--- src/rtl/mii_fcs_check.sv ---
// MII receive FCS checker: strips the trailing 4-byte FCS through an 8-nibble delay line,
// runs a nibble-serial CRC-32 over the whole frame and reports length/runt/giant/odd status.
module mii_fcs_check #(
  parameter int MIN_BYTES = 64,
  parameter int MAX_BYTES = 1518
) (
  input  logic        clk,
  input  logic        reset,
  input  logic [3:0]  d,
  input  logic        dv,
  output logic [3:0]  q,
  output logic        qv,
  output logic        done,
  output logic        fcs_ok,
  output logic        runt,
  output logic        giant,
  output logic        odd,
  output logic [10:0] length
);

  localparam logic [31:0] CRC_POLY    = 32'hEDB88320;
  localparam logic [31:0] CRC_PRESET  = 32'hFFFFFFFF;
  localparam logic [31:0] CRC_RESIDUE = 32'hDEBB20E3;
  localparam logic [10:0] MIN_LEN     = 11'(MIN_BYTES);
  localparam logic [10:0] MAX_LEN     = 11'(MAX_BYTES);

  typedef enum logic [1:0] {
    IDLE = 2'd0,
    FILL = 2'd1,
    PASS = 2'd2
  } state_t;

  // Reflected CRC-32 advanced by one nibble, LSB of the nibble first.
  function automatic logic [31:0] crc32_nibble(input logic [31:0] crc, input logic [3:0] nib);
    logic [31:0] c;
    c = crc;
    for (int i = 0; i < 4; i++) begin
      if (c[0] ^ nib[i]) begin
        c = (c >> 1) ^ CRC_POLY;
      end else begin
        c = c >> 1;
      end
    end
    return c;
  endfunction

  state_t        state_r, state_s;
  logic [31:0]   dl_r;
  logic [11:0]   cnt_r, cnt_next_s;
  logic [31:0]   crc_r, crc_next_s;
  logic [3:0]    q_r;
  logic          qv_r, done_r, fcs_ok_r, runt_r, giant_r, odd_r;
  logic [10:0]   length_r;
  logic [10:0]   len_s;
  logic          runt_s, giant_s, odd_s, good_s;

  // State register.
  always_ff @(posedge clk or posedge reset) begin
    if (reset) begin
      state_r <= IDLE;
    end else begin
      state_r <= state_s;
    end
  end

  // Next-state: a frame is a run of dv=1; the 8th nibble fills the delay line.
  always_comb begin
    state_s = state_r;
    case (state_r)
      IDLE: begin
        if (dv) state_s = FILL;
        else    state_s = IDLE;
      end
      FILL: begin
        if (!dv)                 state_s = IDLE;
        else if (cnt_r == 12'd7) state_s = PASS;
        else                     state_s = FILL;
      end
      PASS: begin
        if (!dv) state_s = IDLE;
        else     state_s = PASS;
      end
      default: state_s = IDLE;
    endcase
  end

  // Counter/CRC next values; a nibble seen in IDLE starts a fresh frame.
  always_comb begin
    cnt_next_s = cnt_r;
    crc_next_s = crc_r;
    if (state_r == IDLE) begin
      cnt_next_s = 12'd1;
      crc_next_s = crc32_nibble(CRC_PRESET, d);
    end else begin
      if (cnt_r == 12'hFFF) cnt_next_s = cnt_r;
      else                  cnt_next_s = cnt_r + 12'd1;
      crc_next_s = crc32_nibble(crc_r, d);
    end
  end

  // End-of-frame status derived from the completed count and CRC register.
  always_comb begin
    len_s   = cnt_r[11:1];
    runt_s  = (len_s < MIN_LEN);
    giant_s = (len_s > MAX_LEN);
    odd_s   = cnt_r[0];
    good_s  = (crc_r == CRC_RESIDUE);
  end

  // Datapath: delay line, payload output and end-of-frame status capture.
  always_ff @(posedge clk or posedge reset) begin
    if (reset) begin
      dl_r     <= 32'd0;
      cnt_r    <= 12'd0;
      crc_r    <= 32'd0;
      q_r      <= 4'd0;
      qv_r     <= 1'b0;
      done_r   <= 1'b0;
      fcs_ok_r <= 1'b0;
      runt_r   <= 1'b0;
      giant_r  <= 1'b0;
      odd_r    <= 1'b0;
      length_r <= 11'd0;
    end else begin
      if (dv) begin
        dl_r  <= {dl_r[27:0], d};
        cnt_r <= cnt_next_s;
        crc_r <= crc_next_s;
      end
      // Only nibbles that are at least 8 behind the input ever leave, so the FCS never does.
      if (dv && (state_r == PASS)) begin
        q_r  <= dl_r[31:28];
        qv_r <= 1'b1;
      end else begin
        q_r  <= 4'd0;
        qv_r <= 1'b0;
      end
      if (!dv && (state_r != IDLE)) begin
        done_r   <= 1'b1;
        fcs_ok_r <= good_s & ~runt_s & ~giant_s & ~odd_s;
        runt_r   <= runt_s;
        giant_r  <= giant_s;
        odd_r    <= odd_s;
        length_r <= len_s;
      end else begin
        done_r   <= 1'b0;
      end
    end
  end

  assign q      = q_r;
  assign qv     = qv_r;
  assign done   = done_r;
  assign fcs_ok = fcs_ok_r;
  assign runt   = runt_r;
  assign giant  = giant_r;
  assign odd    = odd_r;
  assign length = length_r;

endmodule

--- config.mk ---
export PLATFORM = asap7
export DESIGN_NAME = mii_fcs_check
export DESIGN_NICKNAME = d
export VERILOG_FILES = /design/src/rtl/mii_fcs_check.sv
export SDC_FILE = /design/constraint.sdc
export NUM_CORES = 1
export LEC_CHECK = 0
export BUFFER_PORTS_ARGS = -buffer_cell BUFx2_ASAP7_75t_R
export CORE_ASPECT_RATIO = 0.9
export CORE_MARGIN = 1
export CORE_UTILIZATION = 35
export CORNER = BC
export DETAILED_ROUTE_END_ITERATION = 16
export GPL_TIMING_DRIVEN = 0
export PLACE_DENSITY_LB_ADDON = 0.2
export SYNTH_ARGS = -nofsm -noshare
export SYNTH_HDL_FRONTEND = slang
export SYNTH_SLANG_ARGS = --single-unit
--- constraint.sdc ---
# times in ps, capacitances in fF
create_clock -name clk -period 270 [get_ports clk]
set_clock_uncertainty 10 [all_clocks]
set_input_delay 40.5 -clock clk [delete_from_list [all_inputs] [get_ports clk]]
set_output_delay 40.5 -clock clk [all_outputs]
set_load 2 [all_outputs]
==> results summary, run 1 <==
The initial cell density of the core is 0.355. The register-to-register path setup slack came out at approximately 53 ps. Setup repair after global routing left no endpoint under its margin. The maximum vdd ir drop came out at roughly 0.0063 V.

The maximum number of pins on one net before global-route repair is 36. The post-synthesis to final-layout area growth came out at 15.0%. The wire length of the first global-routing pass came out at approximately 2300 um.

The synthesis warning total is 1. The worst setup path is launched from a register. Across the run, the number of max-cap violations was 0.

The clock sink count came out at 99. The max-slew violation total from the final report is 0. The achievable frequency came out at between 4000 and 5000 MHz. The first-pass iteration count of the detailed router came out at 4. The number of global-route vias before repair came to 4,471. The most critical setup path has its startpoint at crc_r[1]$_DFFE_PP0P_. Counting flops with an async set or reset pin after synthesis yields a share of 1.00. The detailed-route wire length per cell is 1.88 um.

The total track usage came out at 0.0629. The library cell occupying the most area in the post-synthesis netlist is DFFASRHQNx1_ASAP7_75t_R. The post-route worst hold slack is ~4.8 ps.

The source-to-sink clock delay at the later pin of the worst-skew pair is 50 ps. The full die area came out at about 290 um2. The flow ran to the end, and the final reports show no timing, DRC or antenna violations.

The maximum root-to-sink buffer count is 2. Data on the critical path is required at its endpoint by slightly below 300 ps. The gate count after technology mapping came out at around 530. The end-of-flow core utilization came out at 0.409.

The cell count after placement is between 700 and 800. The M4 layer wire length in the routed design came out at ~85 um. The total area of sequential cells came out at 37.5 um2. The worst setup path is captured at a register. The final setup violation count came out at 0.

The repair_antennas step left the layout with diodes totalling 0. The aggregate global routing overflow is 0. The critical path class is reg -> reg.

The die is around 16 um tall. Summed over all nets, the half-perimeter wirelength after detailed placement is 1070 um. The average footprint of a synthesized cell is between 0.1 and 0.15 um2.

The sequential fraction of the synthesis area came out at 0.477. After synthesis, the netlist uses 36 different library cells. The worst pin sits at a relative slew slack of 0.608.

The most common flop cell mapped by yosys is DFFASRHQNx1_ASAP7_75t_R. Once layout is complete, the cells apart from fillers number 774. The highest net fanout along the worst path came out at 6. The total CTS buffers is 9. The worst register-to-register path begins at crc_r[1]$_DFFE_PP0P_. The routed design has between 1000 and 1500 um of wire. The number of cell rows came out at 52. The routed design uses about 700 um of M3 wire.

The overall via count from detail_route came out at between 4,000 and 5,000. The fill cell instance count of the final layout is approximately 1,100. The number of primary I/O pins is 28. The depth of the most critical reg-to-reg path came out at 5.

CTS built an H-tree with a depth of 3. Clock tree synthesis selected as its root buffer the cell BUFx4_ASAP7_75t_R. The total negative slack for setup checks is 0 ps. The weighted congestion reported at the end of routability-driven placement came out at around 0.55.

The transition time at the pin with the least slew margin came out at 125 ps. The analysis attributes to cell leakage a power of 47.0 nW. The cell area after synthesis came out at 78.7 um2. In this run the critical register-to-register path is captured at crc_r[21]$_DFFE_PP0P_.

The shortest period the worst path allows is ~220 ps. The power density normalized to cell area is ~21,000 nW/um2. TritonCTS built the clock tree.

Dividing the final minimum period by the clock period gives 0.803. The per-cell via count in the routed design came out at 6.33. The post-CTS setup repair buffer count came out at 0. The net count reported at finish came out at between 600 and 700. The ratio of cells with drive above 1 in the final layout came out at 0.352.

The number of DRC markers in iteration 0 is slightly above 90. The worst setup timing slack at the placement stage is around 56 ps. Synthesis inferred 99 register bits. The M2 wire length is 642 um.

The proportion of netlist area held by the largest area contributor came out at 0.477. The number of nets with antenna violations after routing is 0. The clock-pin slew on the worst setup and hold paths came out at around 22 ps. The total area of multi-input combinational cells came out at 35.3 um2. After floorplanning, the core was sized to cover 221 um2. The most critical setup path has its endpoint at crc_r[21]$_DFFE_PP0P_. The final setup slack of the worst path is 53.1 ps. The class of the worst hold path is in -> async.

By area the synthesized netlist is led by DFFASRHQNx1_ASAP7_75t_R 48%, NAND2x1_ASAP7_75t_R 7.8%, OA21x2_ASAP7_75t_R 7.5%. The number of hold violations in the final report is 0. The data arrival time of the critical path came out at between 200 and 250 ps. The width of the die is ~18 um. The number of input and output port buffers inserted is 24. The final routed DRC violation total came out at 0.
-- layout by cell type (no fill, tap or decap), types with 3 or more instances in the layout --
cell,Yosys,layout
OAI21x1_ASAP7_75t_R,4,4
OA21x2_ASAP7_75t_R,58,58
OA211x2_ASAP7_75t_R,6,6
OR2x2_ASAP7_75t_R,3,3
AOI21x1_ASAP7_75t_R,7,7
TIEHIx1_ASAP7_75t_R,1,99
AND3x1_ASAP7_75t_R,12,12
BUFx6f_ASAP7_75t_R,4,4
AND2x2_ASAP7_75t_R,28,28
DFFASRHQNx1_ASAP7_75t_R,99,99
OR3x1_ASAP7_75t_R,7,7
BUFx2_ASAP7_75t_R,25,53
XOR2x2_ASAP7_75t_R,13,13
AND4x1_ASAP7_75t_R,13,13
NAND2x1_ASAP7_75t_R,70,70
OR4x1_ASAP7_75t_R,12,12
INVx1_ASAP7_75t_R,70,69
AO21x1_ASAP7_75t_R,18,18
AO21x2_ASAP7_75t_R,4,4
AO221x2_ASAP7_75t_R,3,3
OR3x2_ASAP7_75t_R,3,3
BUFx3_ASAP7_75t_R,3,3
XNOR2x2_ASAP7_75t_R,34,34
BUFx4_ASAP7_75t_R,0,9
NOR2x1_ASAP7_75t_R,7,7
XNOR2x1_ASAP7_75t_R,8,8
-- cell type report --
type                       instances  area share
multi-input combinational        324       0.390
inverter                          70      0.0340
buffer                            33      0.0308
sequential                        99       0.415
tie                               99      0.0479
tap                              104      0.0335
clock inverter                     5     0.00725
clock buffer                      10      0.0121
timing repair buffer              30      0.0297
-- state kept, by name, indices dropped and copies added (netlist names) --
name and count:
length 11, crc_r 32, qv 1, q 4
runt 1, state_r 2, fcs_ok 1, odd 1
done 1, giant 1, cnt_r 12, dl_r 32
-- cells by family after synthesis --
kind of cell / Yosys count / share of synthesized area
AOI/OAI and AO/OA: 104 / 0.140
xor gates and xnor gates: 56 / 0.116
buffers and inverters: 103 / 0.0743
DFF: 99 / 0.477
other: 1 / 0.000556
and+or+nand+nor: 164 / 0.192
-- per-layer routing --
layer / track usage / part of all wire / vias to the layer above
M7: 0 / 0 / -
M3: 0.127 / 0.49 / 175
M2: 0.150 / 0.44 / 2857
M5: 0.00843 / 0.0096 / 0
M4: 0.0212 / 0.058 / 12
M6: 0 / 0 / 0
M1: - / - / 1852
-- Yosys cell counts, types with 2 or more instances --
library cell and instances:
XNOR2x1_ASAP7_75t_R 8, INVx1_ASAP7_75t_R 70, OR4x1_ASAP7_75t_R 12, BUFx3_ASAP7_75t_R 3, OR3x2_ASAP7_75t_R 3, DFFASRHQNx1_ASAP7_75t_R 99
AND4x1_ASAP7_75t_R 13, AOI21x1_ASAP7_75t_R 7, XOR2x2_ASAP7_75t_R 13, AND4x2_ASAP7_75t_R 2, OR5x1_ASAP7_75t_R 2, AO21x2_ASAP7_75t_R 4
OA211x2_ASAP7_75t_R 6, NAND2x1_ASAP7_75t_R 70, OAI22x1_ASAP7_75t_R 2, OA21x2_ASAP7_75t_R 58, OR3x1_ASAP7_75t_R 7, AND2x2_ASAP7_75t_R 28
NOR2x1_ASAP7_75t_R 7, OAI21x1_ASAP7_75t_R 4, AND5x1_ASAP7_75t_R 2, XNOR2x2_ASAP7_75t_R 34, AND3x1_ASAP7_75t_R 12, BUFx2_ASAP7_75t_R 25
OR2x2_ASAP7_75t_R 3, AO221x2_ASAP7_75t_R 3, AO21x1_ASAP7_75t_R 18, BUFx6f_ASAP7_75t_R 4
-- critical path: stages (launching register included) --
cell	delay, ps
DFFASRHQNx1_ASAP7_75t_R	65
XNOR2x2_ASAP7_75t_R	32
XNOR2x1_ASAP7_75t_R	24
XOR2x2_ASAP7_75t_R	32
AND4x1_ASAP7_75t_R	22
AO221x2_ASAP7_75t_R	16
-- worst min path at each step --
stage,start,end,slack (ps),cells after the start
finish,reset,q[0]$_DFF_PP0_,5,2
global placement,fcs_ok$_DFFE_PP0P_,fcs_ok$_DFFE_PP0P_,29,1
floorplan,fcs_ok$_DFFE_PP0P_,fcs_ok$_DFFE_PP0P_,27,1
detailed placement,fcs_ok$_DFFE_PP0P_,fcs_ok$_DFFE_PP0P_,29,1
CTS,reset,q[0]$_DFF_PP0_,6,2
global route,d[2],dl_r[2]$_DFFE_PP0P_,5,3
-- through the flow --
stage	area, um2	power (mW)
final	90.4	1.93
after global routing	90.4	2.00
after CTS	90.4	1.94
after detailed placement	88.4	1.64
after global placement	87.7	1.64
after floorplan	83.0	1.54
-- power by group --
group          leakage (nW)  switching (mW)  internal [mW]
registers              11.7           0.118          0.648
logic                  34.1           0.363          0.500
clock network          1.18           0.195          0.110
total                  47.0           0.676           1.26
-- timing repair --
| item | 4_1_cts | 5_1_grt |
|---|---|---|
| hold endpoints to repair | 4 | 0 |
| hold buffers | 4 | 0 |
| resized for setup | 0 | 0 |
(Power assumes the default switching activity.)
==> run 2: changes to the inputs <==
Settings changed: ABC_AREA from default to 1.
Clock period 270 ps to 175 ps, I/O delays scaled along.
==> run 2 against run 1 <==
The flow now finishes with violations (setup timing). Core utilization grew 3.0 points. Sequential share of layout area shrank 4.1 points. Clock-buffer cell count shrank 1. Sequential power grew 13%. Synthesized area grew 2.7%. Clock power grew 69%. Worst setup slack lost 67 ps. Largest cell class is now multi-input combinational cells. Largest power group unchanged.
==> results summary, run 2 <==
After layout, the minimum clock period comes to about 190 ps. The total CTS buffers came out at 9. The number of global-route vias before repair is roughly 5,000. The final setup slack of the worst path is -14.0 ps. The data arrival time of the critical path came out at 217 ps. The distinct cell type count of the synthesized netlist came out at 32. The detailed-route wire length per cell came out at 1.95 um. The highest net fanout along the worst path came out at 5. The share of synthesized area in the top cell type comes to 0.465.

The critical-path cell with the highest stage delay is DFFASRHQNx1_ASAP7_75t_R. The most used standard cell by instance count after synthesis is DFFASRHQNx1_ASAP7_75t_R. The synthesis-stage register bit count came out at a little under 100. The mapped netlist covers ~81 um2. STA classifies the critical path startpoint as a register.

The aggregate global routing overflow is 0. The gate count after technology mapping is about 570. The total track usage came out at 0.0724.

After detailed routing, the total wire length is 1700 um. By count the netlist is led by 99 x DFFASRHQNx1_ASAP7_75t_R, 84 x INVx1_ASAP7_75t_R, 83 x AO21x1_ASAP7_75t_R, 74 x NOR2x1_ASAP7_75t_R, 34 x NAND2x1_ASAP7_75t_R. Yosys attributes the largest share of cell area to DFFASRHQNx1_ASAP7_75t_R 46%, AO21x1_ASAP7_75t_R 9.0%, NOR2x1_ASAP7_75t_R 8.0%. Counting along the longest clock path gives a buffer depth of 2. The number of cell rows came out at 53. The average footprint of a synthesized cell is around 0.14 um2.

The checks that failed: setup timing. The max-slew violation total from the final report came out at 0. The flow ran to the end, but the final reports show violations.

The class of the worst hold path is in -> async. The number of input and output port buffers inserted came out at 23. The net count reported at finish came out at 770. The category of the worst setup path capture point is a register.

The clock sink count came out at a little under 100. Of the cells placed in the final design, the portion with a size suffix greater than 1 is 0.297. Routability-driven placement finished with a final weighted congestion of around 0.57. The post-synthesis to final-layout area growth came out at 24.2%.

The power density normalized to cell area came out at between 20,000 and 25,000 nW/um2. The most used flip-flop cell after synthesis is DFFASRHQNx1_ASAP7_75t_R. Among the stages of the critical path, the cell type that occurs most often is NAND2x2_ASAP7_75t_R.

The number of primary I/O pins is 28. The synthesis warning total came out at 1. The library cell occupying the most area in the post-synthesis netlist is DFFASRHQNx1_ASAP7_75t_R. Entering global routing, the biggest net connects 43 pins. The peak per-stage delay on the critical path is 46 ps.

The H-tree generated during clock tree synthesis spans 3 levels. The period utilization is 1.08. In the layout the commonest cells are 99 x DFFASRHQNx1_ASAP7_75t_R, 99 x TIEHIx1_ASAP7_75t_R, 83 x AO21x1_ASAP7_75t_R. The area of the core is 229 um2. The final setup violation count is 34.

The routed layout has between 5,000 and 6,000 vias. The share of the Yosys chip area taken by registers is 0.465. The first-pass iteration count of the detailed router is 4. The number of DRC markers in iteration 0 came out at approximately 120. The final routed DRC violation total came out at 0. The repair_antennas step left the layout with diodes totalling 0. The wire-length estimate of the detail-placed layout is 1200 um. The initial cell density of the core came out at 0.353.

The CTS tree is built. Timing would allow up to 5290 MHz. Setup repair after global routing could not meet its margin everywhere.

The maximum vdd ir drop is 0.00663 V. The source-to-sink clock delay at the later pin of the worst-skew pair came out at 53 ps. The critical path in this run is classified as reg -> reg. The number of hold violations in the final report is 0. Clock-pin slew was measured on the worst setup and hold paths at 25 ps. The worst endpoint required time came out at 203 ps.

The worst slew margin relative to its limit came out at 0.725. The end-of-flow core utilization is 0.439. Across the run, the number of max-cap violations was 0.

The transition time at the pin with the least slew margin came out at 88.1 ps. The static power due to leakage is between 40 and 50 nW. Setup total negative slack on the finished layout was measured at -327 ps. The largest registers in the layout are crc_r (32), dl_r (32), cnt_r (12). The cell chosen for the clock root is BUFx4_ASAP7_75t_R. The number of nets with antenna violations after routing is 0.

In this run the horizontal extent of the chip is around 18 um. The critical path goes through BUFx6f -> NOR2x2 -> AND3x4 -> NAND2x2 -> OA21x2 -> INVx8 -> BUFx12f -> NAND2x2 -> OAI21x1. The first global-routing pass estimated about 2700 um of wire. The full die area is ~300 um2. Using the TritonRoute via totals, the vias-per-cell ratio works out to approximately 6.3.

The share of flip-flops with an asynchronous set or reset came out at 1.00. The height of the chip is around 16 um. Total power for the finished layout comes to ~2.3 mW.
[run 2: changes by cell type after synthesis, sizes merged, moves of 8 or more]
cell / previous run / this run
NOR2: 7 / 76
AO21: 22 / 83
OA21: 58 / 16
XNOR2: 42 / 7
NAND2: 70 / 38
OAI21: 4 / 33
INV: 70 / 86
AND2: 28 / 15
AOI21: 7 / 20
AOI22: 0 / 13
XOR2: 14 / 25
OR3: 10 / 1
OR4: 12 / 4
[run 2: worst max-delay path: cells and delay by family (launching register included)]
kind	cells	cell delay, ps
flops	1	46
buf+inv	3	42
simple gates	4	42
compound gates	2	31
[run 2: layer usage]
metal	GRT usage	up-vias	wire, um
M7	0	-	0
M6	0	0	0
M5	0.0129	0	24
M4	0.0158	21	117
M3	0.139	229	808
M2	0.187	3175	752
M1	-	2104	-
[run 2: logic make-up after synthesis]
family | synth area share
xor+xnor | 0.0635
flops | 0.465
simple gates | 0.176
buf+inv | 0.0792
compound gates | 0.216
other cells | 0.000542
[run 2: timing repair]
| action | in CTS | in global routing |
|---|---|---|
| hold buffers | 11 | 0 |
| pin swaps | 24 | 20 |
| endpoints found under the setup margin | 57 | 39 |
| gates resized for setup | 18 | 22 |
| cloned | 2 | 0 |
| hold endpoints to repair | 32 | 0 |
| setup buffers | 44 | 6 |
[run 2: final timing paths]
| kind | start | to | slack, ps | cells after the start |
|---|---|---|---|---|
| worst max-delay path | cnt_r[0]$_DFFE_PP0P_ | cnt_r[6]$_DFFE_PP0P_ | -14 | 9 |
| worst min-delay path | reset | q[3]$_DFF_PP0_ | 2 | 4 |
| worst max register to register | cnt_r[0]$_DFFE_PP0P_ | cnt_r[6]$_DFFE_PP0P_ | -14 | 9 |
| worst min register to register | crc_r[27]$_DFFE_PP0P_ | crc_r[27]$_DFFE_PP0P_ | 32 | 1 |
| max in group asynchronous | reset | crc_r[3]$_DFFE_PP0P_ | 82 | 5 |
| min in group clk | dv | qv$_DFF_PP0_ | 9 | 4 |
[run 2: per-stage QoR]
step           worst slack [ps]  area [um2]  hold WS (ps)  instances
2_1_floorplan             -35.3        85.3          18.6        665
3_3_place_gp              -50.8        90.1          30.8        794
3_5_place_dp              -52.1        90.7          30.5        796
4_1_cts                   -16.4        99.0         0.602        869
5_1_grt                   -19.7         100          1.77        874
6_report                  -14.0         100          2.12        874
[run 2: cell type report]
| type | count | area [um2] |
|---|---|---|
| timing repair buffer | 87 | 8.31 |
| sequential | 99 | 37.5 |
| fill | 1137 | 128 |
| multi-input combinational | 354 | 37.9 |
| tap | 106 | 3.09 |
| buffer | 27 | 2.68 |
| inverter | 86 | 4.01 |
| clock buffer | 9 | 0.919 |
| clock inverter | 7 | 1.60 |
| tie | 99 | 4.33 |
[run 2: report_power, final]
group	leakage, nW	total (mW)	switching (mW)	internal, mW
clock	1.34	0.514	0.350	0.165
combinational	37.4	0.876	0.461	0.415
sequential	11.0	0.863	0.0911	0.772
total	49.8	2.25	0.902	1.35
==> run 3: changes to the inputs <==
Settings changed: CORE_UTILIZATION 35 to 45.
==> run 3 against run 2 <==
The flow still finishes with violations (setup timing). Clock power barely moved. Maximum frequency fell by 0.35%. Routed wire length fell by 4.1%. Highest routed layer unchanged.
==> results summary, run 3 (synthesis results as in run 2) <==
The post-route worst hold slack is roughly 1.2 ps. In the final layout, the registers with the most flip-flops are crc_r (32), dl_r (32), cnt_r (12). The final routed DRC violation total is 0. The initial cell density of the core came out at 0.461. The class of the worst hold path is in -> reg.

The period utilization is 1.08. The height of the chip came out at approximately 15 um. The startpoint of the worst-slack reg-to-reg timing path is crc_r[2]$_DFFE_PP0P_. The category of the worst setup path capture point is a register.

TritonCTS built the clock tree. The maximum number of pins on one net before global-route repair came out at 32. The HPWL after detailed placement came out at roughly 1100 um.

The M2 wire length came out at 681 um. The max-slew violation total from the final report is 0. Buffers inserted during clock tree synthesis total 9.

The number of hold violations in the final report is 0. The checks that failed: setup timing. The number of DRC markers in iteration 0 came out at 100. Routed signal wires occupy layers up through M5. The power density normalized to cell area is between 20,000 and 25,000 nW/um2.

The highest net fanout along the worst path is 6. The transition time at the pin with the least slew margin came out at slightly above 80 ps. Measured in cells, the most critical reg-to-reg path has a length of 6. After detailed routing, the average wire length per cell comes to between 1.5 and 2 um. The count of cells along the worst hold path is 4.

The total M3 wirelength after detailed routing is 797 um. The total track usage came out at 0.0866. The run finished, with violations left. The aggregate global routing overflow is 0.

The endpoint identified for the worst register-to-register timing path is crc_r[26]$_DFFE_PP0P_. The total wire length is ~1600 um. The final setup slack of the worst path is -14.6 ps. The post-synthesis to final-layout area growth is 22.6%. The worst setup path startpoint is crc_r[2]$_DFFE_PP0P_.

The number of cell rows is 46. The peak per-stage delay on the critical path is approximately 55 ps. For this design, the sink count on the clock tree is 99. The ratio of cells with drive above 1 in the final layout came out at 0.282. Max-cap violations in this run came to 0. After clock tree synthesis, the clock-pin slew on the worst setup and hold paths is between 20 and 25 ps. The wire length of the first global-routing pass is between 2000 and 3000 um. The achievable frequency came out at around 5300 MHz. The register-to-register path setup slack is -15 ps. The number of diodes added for antenna fixing is 0. Traced cell by cell, the critical path runs through XNOR2x2 -> XOR2x2 -> BUFx6f -> AOI21x1 -> OAI21x1 -> AOI22x1.

The source-to-sink clock delay at the later pin of the worst-skew pair came out at ~52 ps. The weighted congestion reported at the end of routability-driven placement came out at 0.588. The area of the core came out at 175 um2. The buffering stage count on the worst path with inverters included is 1.

The tree is rooted in a BUFx4_ASAP7_75t_R. The end point of the worst hold path is crc_r[3]$_DFFE_PP0P_. In this run the static leakage power is 49.4 nW.

The startpoint identified for the worst hold timing path is d[1]. The library cells used most frequently in the layout, excluding fill and tap cells, are 99 x DFFASRHQNx1_ASAP7_75t_R, 99 x TIEHIx1_ASAP7_75t_R, 83 x AO21x1_ASAP7_75t_R. Fill cells in the final layout number between 900 and 1,000. The number of nets with antenna violations after routing came out at 0. The H-tree was split into 3 levels. The maximum vdd ir drop came out at around 0.0072 V. The number of primary I/O pins is 28.

Data on the critical path arrives at its endpoint at roughly 220 ps. The shortest period the worst path allows is roughly 190 ps. The critical-path cell with the highest stage delay is DFFASRHQNx1_ASAP7_75t_R. The number of input and output port buffers inserted came out at 23. The number of global-route vias before repair came out at 4,999. Headroom to the max-slew limit came out at 0.741.

The detailed router placed about 5,600 vias in this run. The M4 layer wire length in the routed design is 130 um. Measured along the x axis, the die boundary spans 16.1 um. The maximum root-to-sink buffer count is 2. The area of placed instances is around 91 um2. The worst endpoint required time is roughly 200 ps. STA classifies the critical path startpoint as a register.

The first-pass iteration count of the detailed router came out at 3. Broken down by cell family, the worst path's largest delay share belongs to XOR/XNOR gates. Before CTS, the worst setup slack after placement is -49.5 ps.

The critical path class is reg -> reg. The full die area is 237 um2. The final setup violation count came out at 32. After routing the design area is 99.0 um2. Setup repair after global routing could not meet its margin everywhere. The per-cell via count in the routed design is 6.53.

The net count of the finished layout is 767.
[run 3: worst reg2reg max path: stages (launching register included)]
cell                     delay, ps
DFFASRHQNx1_ASAP7_75t_R         55
XNOR2x2_ASAP7_75t_R             33
XOR2x2_ASAP7_75t_R              25
BUFx6f_ASAP7_75t_R              17
AOI21x1_ASAP7_75t_R             12
OAI21x1_ASAP7_75t_R             11
AOI22x1_ASAP7_75t_R             12
[run 3: final cells by class]
| type | instances | area, um2 | share of cell area |
|---|---|---|---|
| Sequential cell | 99 | 37.5 | 0.379 |
| Multi-Input combinational cell | 354 | 37.5 | 0.378 |
| Timing Repair Buffer | 85 | 8.25 | 0.0834 |
| Tie cell | 99 | 4.33 | 0.0437 |
| Inverter | 86 | 3.98 | 0.0402 |
| Buffer | 26 | 2.77 | 0.0280 |
| Tap cell | 92 | 2.68 | 0.0271 |
| Clock buffer | 11 | 1.27 | 0.0128 |
| Clock inverter | 5 | 0.729 | 0.00736 |
[run 3: how the worst max path moves through the flow]
stage                            endpoint  slack (ps)  depth (start not counted)
floorplan           cnt_r[10]$_DFFE_PP0P_         -35                          8
global placement     cnt_r[2]$_DFFE_PP0P_         -49                          9
detailed placement   cnt_r[2]$_DFFE_PP0P_         -50                          9
CTS                  cnt_r[2]$_DFFE_PP0P_         -18                         10
global route        crc_r[19]$_DFFE_PP0P_         -19                          7
finish              crc_r[26]$_DFFE_PP0P_         -15                          6
[run 3: through the flow]
stage	power (mW)	TNS [ps]	util	std cells
after floorplan	1.52	-409	-	665
after global placement	1.60	-991	0.512	780
after detailed placement	1.61	-1048	0.518	783
after CTS	2.22	-396	0.560	851
after global routing	2.29	-405	0.566	857
final	2.22	-285	0.566	857
[run 3: report_power, final]
| group | leakage (nW) | internal [mW] | switching, mW |
|---|---|---|---|
| Combinational | 37.0 | 0.403 | 0.442 |
| Sequential | 11.0 | 0.771 | 0.0924 |
| Clock | 1.40 | 0.200 | 0.315 |
[run 3: repair_timing]
action,4_1_cts,5_1_grt
gates cloned,2,0
gates resized for setup,13,15
hold buffers,11,0
setup buffers,39,9
endpoints found under the setup margin,57,51
hold endpoints to repair,33,0
pin swaps,19,17
[run 3: layer usage]
metal | vias up | GRT usage
M1 | 2099 | -
M2 | 3206 | 0.216
M3 | 266 | 0.169
M4 | 23 | 0.0201
M5 | 0 | 0.0177
M6 | 0 | 0
M7 | - | 0
